--- src/rtl/rx_recv_pkg.sv ---
// Frame constants and parser state encoding for the old-protocol (Metis) UDP path.
// The TX send path uses these frame constants as well.
package rx_recv_pkg;

    localparam logic [7:0] FRAME_SYNC0 = 8'hEF;
    localparam logic [7:0] FRAME_SYNC1 = 8'hFE;
    localparam logic [7:0] FRAME_DATA  = 8'h01;
    localparam logic [7:0] FRAME_DISC  = 8'h02;
    localparam logic [7:0] FRAME_CMD   = 8'h04;

    typedef enum logic [3:0] {
        ST_IDLE,
        ST_HDR,
        ST_TYPE,
        ST_EP,
        ST_SEQ,
        ST_DATA,
        ST_CMD,
        ST_DISC,
        ST_DROP
    } rx_state_e;

endpackage

--- src/rtl/rx_recv.sv ---
// Metis UDP receive parser: EF FE data/discovery/start-stop frames, EP2 bytes to the Rx FIFO.
// Latency 1 cycle byte-in to FIFO write; no backpressure upstream, bytes seen while Rx_fifo_full are dropped.
module rx_recv
    import rx_recv_pkg::*;
#(
    parameter int         DATA_LEN = 1024,
    parameter logic [7:0] EP_OUT   = 8'h02,
    parameter int         ERRW     = 8
) (
    input  logic            rx_clock,
    input  logic            Rx_reset,
    input  logic            udp_rx_active,
    input  logic [7:0]      udp_rx_data,
    input  logic            Rx_fifo_full,
    input  logic            discovery_ack,
    output logic            Rx_fifo_wrreq,
    output logic [7:0]      Rx_fifo_wdata,
    output logic            run,
    output logic            wide_spectrum,
    output logic            discovery,
    output logic            seq_err,
    output logic [ERRW-1:0] seq_err_count,
    output logic            fifo_overflow
);

    localparam logic [10:0] LAST_B = 11'(DATA_LEN + 7);

    rx_state_e       state_q, state_d;
    logic [10:0]     b_q, b_d;
    logic [23:0]     seq_q, seq_d;
    logic [31:0]     exp_q, exp_d;
    logic            exp_vld_q, exp_vld_d;
    logic            skip_q, skip_d;
    logic            wrreq_q, wrreq_d;
    logic [7:0]      wdata_q, wdata_d;
    logic            run_q, run_d;
    logic            ws_q, ws_d;
    logic            disc_q, disc_d;
    logic            seq_err_q, seq_err_d;
    logic [ERRW-1:0] cnt_q, cnt_d;
    logic            ovf_q, ovf_d;
    logic [31:0]     rx_seq;
    logic            disc_set;

    always_comb begin
        state_d   = state_q;
        b_d       = udp_rx_active ? b_q + 11'd1 : 11'd0;
        seq_d     = seq_q;
        exp_d     = exp_q;
        exp_vld_d = exp_vld_q;
        skip_d    = skip_q & udp_rx_active;
        wrreq_d   = 1'b0;
        wdata_d   = wdata_q;
        run_d     = run_q;
        ws_d      = ws_q;
        seq_err_d = 1'b0;
        cnt_d     = cnt_q;
        ovf_d     = ovf_q;
        disc_set  = 1'b0;
        rx_seq    = {seq_q, udp_rx_data};

        if (!udp_rx_active) begin
            disc_set = (state_q == ST_DISC);
            state_d  = ST_IDLE;
        end else begin
            case (state_q)
                // skip_q marks a packet already in flight when reset released
                ST_IDLE: state_d = (!skip_q && udp_rx_data == FRAME_SYNC0) ? ST_HDR : ST_DROP;
                ST_HDR:  state_d = (udp_rx_data == FRAME_SYNC1) ? ST_TYPE : ST_DROP;
                ST_TYPE: begin
                    case (udp_rx_data)
                        FRAME_DATA: state_d = ST_EP;
                        FRAME_DISC: state_d = ST_DISC;
                        FRAME_CMD:  state_d = ST_CMD;
                        default:    state_d = ST_DROP;
                    endcase
                end
                ST_EP:   state_d = (udp_rx_data == EP_OUT) ? ST_SEQ : ST_DROP;
                ST_SEQ: begin
                    seq_d = rx_seq[23:0];
                    if (b_q == 11'd7) begin
                        if (exp_vld_q && rx_seq != exp_q) begin
                            seq_err_d = 1'b1;
                            if (cnt_q != {ERRW{1'b1}})
                                cnt_d = cnt_q + 1'b1;
                        end
                        exp_d     = rx_seq + 32'd1;
                        exp_vld_d = 1'b1;
                        state_d   = ST_DATA;
                    end
                end
                ST_DATA: begin
                    wdata_d = udp_rx_data;
                    if (Rx_fifo_full)
                        ovf_d = 1'b1;
                    else
                        wrreq_d = 1'b1;
                    if (b_q == LAST_B)
                        state_d = ST_DROP;
                end
                ST_CMD: begin
                    run_d = udp_rx_data[0];
                    ws_d  = udp_rx_data[1];
                    // a fresh start has no sequence history to compare against
                    if (udp_rx_data[0] && !run_q)
                        exp_vld_d = 1'b0;
                    state_d = ST_DROP;
                end
                default: state_d = state_q;
            endcase
        end

        disc_d = disc_set | (disc_q & ~discovery_ack);
    end

    always_ff @(posedge rx_clock) begin
        if (Rx_reset) begin
            state_q   <= ST_IDLE;
            b_q       <= 11'd0;
            seq_q     <= 24'd0;
            exp_q     <= 32'd0;
            exp_vld_q <= 1'b0;
            skip_q    <= udp_rx_active;
            wrreq_q   <= 1'b0;
            wdata_q   <= 8'd0;
            run_q     <= 1'b0;
            ws_q      <= 1'b0;
            disc_q    <= 1'b0;
            seq_err_q <= 1'b0;
            cnt_q     <= '0;
            ovf_q     <= 1'b0;
        end else begin
            state_q   <= state_d;
            b_q       <= b_d;
            seq_q     <= seq_d;
            exp_q     <= exp_d;
            exp_vld_q <= exp_vld_d;
            skip_q    <= skip_d;
            wrreq_q   <= wrreq_d;
            wdata_q   <= wdata_d;
            run_q     <= run_d;
            ws_q      <= ws_d;
            disc_q    <= disc_d;
            seq_err_q <= seq_err_d;
            cnt_q     <= cnt_d;
            ovf_q     <= ovf_d;
        end
    end

    assign Rx_fifo_wrreq = wrreq_q;
    assign Rx_fifo_wdata = wdata_q;
    assign run           = run_q;
    assign wide_spectrum = ws_q;
    assign discovery     = disc_q;
    assign seq_err       = seq_err_q;
    assign seq_err_count = cnt_q;
    assign fifo_overflow = ovf_q;

endmodule

--- config.mk ---
export PLATFORM = ihp-sg13g2
export DESIGN_NAME = rx_recv
export DESIGN_NICKNAME = d
export VERILOG_FILES = /design/src/rtl/rx_recv_pkg.sv /design/src/rtl/rx_recv.sv
export SDC_FILE = /design/constraint.sdc
export NUM_CORES = 1
export LEC_CHECK = 0
export BUFFER_PORTS_ARGS = -buffer_cell sg13g2_buf_4
export CORE_MARGIN = 17
export CORE_UTILIZATION = 25
export CTS_BUF_LIST = sg13g2_buf_16
export CTS_CLUSTER_DIAMETER = 150
export DETAILED_ROUTE_END_ITERATION = 7
export PLACE_DENSITY_LB_ADDON = 0.15
export SYNTH_ARGS = -nofsm -noshare
export SYNTH_HDL_FRONTEND = slang
export SYNTH_SLANG_ARGS = --single-unit
--- constraint.sdc ---
create_clock -name rx_clock -period 1.67 [get_ports rx_clock]
set_clock_uncertainty 0.2 [all_clocks]
set_input_delay 0.501 -clock rx_clock [delete_from_list [all_inputs] [get_ports rx_clock]]
set_output_delay 0.501 -clock rx_clock [all_outputs]
set_load 0.03 [all_outputs]
Word-level counts from Yosys, hierarchy flattened

Index checks and enable logic that the tools add are counted.

Register bits: 95
Input bits: 13
Output and inout bits: 22
Word-level logic and storage cells: 77

Add/subtract/negate cells: 3
Eq/ne operators: 19
Mux-type cells: 14
Bitwise gates (word level): 8
Reduce and logical (&&, ||, !) cells: 19

Operator list:

| cell                                           | count |
|---|---|
| adder 32 x 1 -> 32 bit, second input constant  | 1 |
| inequality test 32 bit                         | 1 |
| case mux 4 bit (7 select lines)                | 1 |
| 2-to-1 mux 4 bit                               | 5 |
| == test 4 x 3 -> 1 bit, second input constant  | 4 |
| == test 8 bit, second input constant           | 2 |
| case mux 4 bit (3 select lines)                | 1 |
| adder 11 x 1 -> 11 bit, second input constant  | 1 |
| == test 11 bit, second input constant          | 1 |
| == test 11 x 3 -> 1 bit, second input constant | 1 |
| AND reduction 3 bit                            | 3 |
| adder 8 x 1 -> 8 bit, second input constant    | 1 |
| == test 4 x 2 -> 1 bit, second input constant  | 2 |
| == test 8 x 1 -> 1 bit, second input constant  | 1 |
| == test 8 x 2 -> 1 bit, second input constant  | 1 |
| == test 8 x 3 -> 1 bit, second input constant  | 1 |
| inequality test 8 bit, second input constant   | 1 |
| nonzero test 7 bit                             | 1 |
| 2-to-1 mux 1 bit                               | 6 |
| inequality test 2 bit, second input constant   | 3 |
| AND reduction 2 bit                            | 3 |
| NOT 1 bit                                      | 5 |
| AND reduction 5 bit                            | 1 |
| == test 4 x 1 -> 1 bit, second input constant  | 1 |
| 11 further kinds                               | 15 |

Longest topological paths before layout

Depth after elaboration: 4
Mapped depth: 10
Mapped depth without buffers: 6

Least setup slack after synthesis

Ideal clock, no wire load.

Path kind: input-to-reg
Start point: input port udp_rx_data[1]
End point: register exp_q[24]
Library setup time: 124 ps
Arrival: 1518 ps
Required time: 1346 ps
Slack: -172 ps
Cell stages on the path: 9
Buffers on the path: 3
Cell sequence: buf_4 -> and4_1 -> buf_2 -> nand4_1 -> buf_4 -> nor4_2 -> nand3_1 -> xor2_1 -> a21oi_1

Word-level cells in the longest chain between the ends: 1

Ends and longest elaborated chain:

| what                   | line           | RTL |
|---|---|---|
| start, declared        | rx_recv.sv:13  | `input logic [7:0] udp_rx_data,` |
| adder 32 x 1 -> 32 bit | rx_recv.sv:87  | `exp_d = rx_seq + 32'd1;` |
| end signal, assigned   | rx_recv.sv:136 | `exp_q <= exp_d;` |
| end, declared          | rx_recv.sv:31  | `logic [31:0] exp_q, exp_d;` |

No other way between the ends.
A chain may end at the register's enable or synchronous reset.

Final worst setup path

Start point: input port udp_rx_data[2]
End point: register exp_q[11]

The elaborated chain is that of the path after synthesis.

==> summary.txt <==
Placed design
  • Dpl cell area: 11500 um2
  • Final HPWL DP: 16.6 mm
  • Final Wtd Congestion: between 0.4 and 0.5
  • Buffers on Ports: 34

Routing
  • WL final: 20.8 mm
  • DRT iter0 DRCs: 181
  • Wire per inst: 25.1 um
  • Avg Vias per Cell: 5.51
  • Antenna-violating nets left: 0
  • DR pass1 iterations: 4
  • Vias: 4575
  • # DRC: 0

Timing
  • Pins Over Slew Limit: 0
  • RSZ-0062 raised after global routing: true
  • Max transition margin: slightly above 90%
  • Min setup slack post-route: -85.8 ps
  • Actual slew at the worst max-slew pin: 234 ps
  • Min Tclk post-route: around 1800 ps
  • Hold WS: 85.7 ps
  • Fmax: 0.570 GHz
  • Final Cycle Share: 105%
  • # setup viols final: 20
  • Max-fanout violation count: 1
  • Final hold vios: 0

Power and ir drop
  • Static Leak: 1640 nW
  • Max VDD drop: 24.0 mV
  • Cell Pwr Density: 434 nW/um2

Critical path
  • Crit path max fanout: 7
  • Slowest CP cell: and4_1
  • Kind of end point of the critical path: register
  • CP max stage delay: 140 ps
  • CP top delay family: buffers and inverters
  • Reg-to-reg endpoint: seq_err_count[1]
  • Worst Path Buf+Inv: 7
  • R2R Setup Slk: 0 ps
  • Crit-path cells: buf_16 > buf_2 > buf_16 > and4_1 > nand4_1 > buf_4 > buf_8 > buf_1 > nor2_2 > buf_2 > nand2_2 > xor2_1 > a21oi_1
  • R2R depth: 7
  • Setup Crit Path Kind: in2reg
  • WP data arrival: between 1500 and 2000 ps
  • CP Launch Type: input port
  • Reg-to-reg critical path startpoint: seq_q[6]
  • CP required: ~1600 ps

Die
  • Die width: 232 um
  • Row Count: 51
  • I/O Pins: 35
  • Starting density of the core: 25.7%
  • Tapcells: 0
  • Core area: 38000 um2
  • Area of the die: 53700 um2
  • Die Y: 232 um

Final layout
  • Antenna Cells: 0
  • Fin util: 33.0%
  • Final layout net count: around 840
  • Area growth syn-to-layout: 28.3%
  • Layout cell share with drive strength beyond 1: around 14%
  • Post-Layout Inst Area: 12500 um2
  • # fillers: 2556

Logic synthesis
  • Post-synthesis compound-gate area fraction: between 10 and 15%
  • Post-synthesis xor/xnor area fraction: 10.7%
  • Post-synthesis sequential area ratio: 47.6%
  • FF+latch count, synth: 95
  • Top post-synthesis cells by area: dfrbpq_1 (48%), xnor2_1 (8.2%), a21oi_1 (6.7%)
  • Top cell type's share of synthesized area: 47.6%
  • Area leader, netlist: dfrbpq_1
  • Yosys Warn Count: 1
  • Largest family of logic cells by synthesized area: simple AND/OR/NAND/NOR gates
  • Simple-Gate Fraction of Synth Area: 23.0%
  • Mux cell area share after synthesis: 0.186%
  • Synth Instances: 618
  • Synth cell types: 33
  • Avg Synthesized Cell Area: 15.8 um2
  • Cell area after synthesis: 9780 um2

Global routing
  • Vias in the first global route: 4876
  • GR Util All Layers: 5.28%
  • Antenna violations before repair: 0
  • Pin count of the biggest net entering global routing: 17
  • Global-route wire length before repair: approximately 33 mm
  • Gr ovfl total: 0

CTS
  • Clk sinks: 95
  • Clock Latency Late Sink: 220 ps
  • # H-tree levels: 4
  • CTS Root Cell: buf_16
  • CTS Hold Bufs: 0
  • Clock Pin Slew Worst Setup and Hold Paths: 30 ps
  • Buffers from clock root to sink, at most: 2
  • CTS tree: built
  • Total CTS buffers: 17

Outcome
  • Outcome: finished with violations
  • Failing checks: fanout limit, setup timing

Min path
  • HP Start: fifo_overflow
  • Worst hold path type: reg2reg
  • Hold Path End: fifo_overflow
  • Hold Crit Depth: 2

Job
  • Max Cap Violations: 0
-- per-stage QoR --
step	TNS, ps	instances	setup WS [ps]	power, mW
finish	-906	830	-85.8	5.44
detailed placement	-10330	801	-453	3.27
floorplan	-920	712	-99.2	3.22
global placement	-9430	801	-427	3.27
CTS	-421	823	-87.9	5.48
global route	-3000	830	-169	5.59
-- cells by family (layout without fill, tap and decap cells) --
family | Yosys count | after routing
compound gates | 118 | 118
xor+xnor | 72 | 72
buf+inv | 76 | 194
flops | 95 | 95
mux | 1 | 1
other cells | 1 | 95
simple gates | 255 | 255
-- final cells by class --
class | count | area (um2) | area share [%]
Timing Repair Buffer | 164 | 1790 | 14.2
Multi-Input combinational cell | 446 | 4570 | 36.4
Clock buffer | 17 | 771 | 6.15
Sequential cell | 95 | 4650 | 37.1
Inverter | 12 | 65.3 | 0.521
Clock inverter | 1 | 5.44 | 0.0434
Tie cell | 95 | 689 | 5.50
-- cells in the mapped netlist (all sizes together) --
| cell | count |
|---|---|
| a22oi | 1 |
| nand4 | 22 |
| or2 | 4 |
| nor2 | 52 |
| a221oi | 3 |
| a21o | 9 |
| inv | 12 |
| dfrbpq | 95 |
| nor2b | 4 |
| or4 | 1 |
| and4 | 7 |
| or3 | 1 |
| nand2 | 87 |
| buf | 64 |
| and3 | 5 |
| and2 | 12 |
| nand2b | 4 |
| nor3 | 22 |
| nand3b | 5 |
| mux2 | 1 |
| nor4 | 10 |
| o21ai | 32 |
| a21oi | 73 |
| nand3 | 19 |
| xor2 | 17 |
| tiehi | 1 |
| xnor2 | 55 |
-- worst reg2reg max path, stage by stage (launching register included) --
cell      delay, ps
dfrbpq_1        290
xnor2_1         140
nand4_1         190
nor4_2          240
a221oi_1        160
buf_2           140
a21o_1          130
a21oi_2          60
-- per-layer routing --
layer   wire length, um  global-route usage, %  vias up
Metal2            11600                   13.1     2047
Metal5                0                      0        -
Metal3             8980                   8.54       47
Metal4              225                      0        0
Metal1                -                      -     2481
-- power breakdown --
| group | total [mW] | internal [mW] | switching [mW] |
|---|---|---|---|
| logic | 0.169 | 0.0632 | 0.105 |
| registers | 3.09 | 3.09 | 0.00413 |
| clock network | 2.18 | 1.47 | 0.706 |
| total | 5.44 | 4.62 | 0.816 |
-- registers in the layout (all words and copies together) (netlist names), 4 cells and up --
signal	flops
Rx_fifo_wdata	8
b_q	11
exp_q	32
seq_err_count	8
seq_q	24
state_q	4
-- layout by cell type (no fill, tap or decap), types with 9 or more instances in the layout --
cell type | netlist | layout
a21oi_1 | 72 | 65
nand3_1 | 19 | 19
nand2_1 | 87 | 84
xnor2_1 | 55 | 55
buf_16 | 0 | 20
nor3_1 | 19 | 18
nor2_1 | 52 | 49
and2_1 | 12 | 12
tiehi | 1 | 95
buf_4 | 10 | 41
xor2_1 | 17 | 17
buf_8 | 3 | 9
o21ai_1 | 32 | 32
a21o_1 | 9 | 9
nand4_1 | 22 | 22
buf_1 | 34 | 90
inv_1 | 12 | 13
dfrbpq_1 | 95 | 95
buf_2 | 17 | 21
-- how the worst max path moves through the flow --
stage          slack, ps            from  cells after the start          endpoint
6_report             -90  udp_rx_data[2]                     13         exp_q[11]
5_1_grt             -170  udp_rx_data[2]                      8  seq_err_count[3]
4_1_cts              -90  udp_rx_data[2]                      8  seq_err_count[1]
3_5_place_dp        -450  udp_rx_data[2]                      8  seq_err_count[1]
3_3_place_gp        -430  udp_rx_data[2]                      8  seq_err_count[1]
2_1_floorplan       -100  udp_rx_data[3]                      9         exp_q[29]
-- repair_timing --
item | 4_1_cts | 5_1_grt
resized for setup | 6 | 30
setup buffers | 4 | 8
setup endpoints to repair | 9 | 40
pin swaps | 8 | 30
No activity file was read; power rests on OpenSTA's default activity.
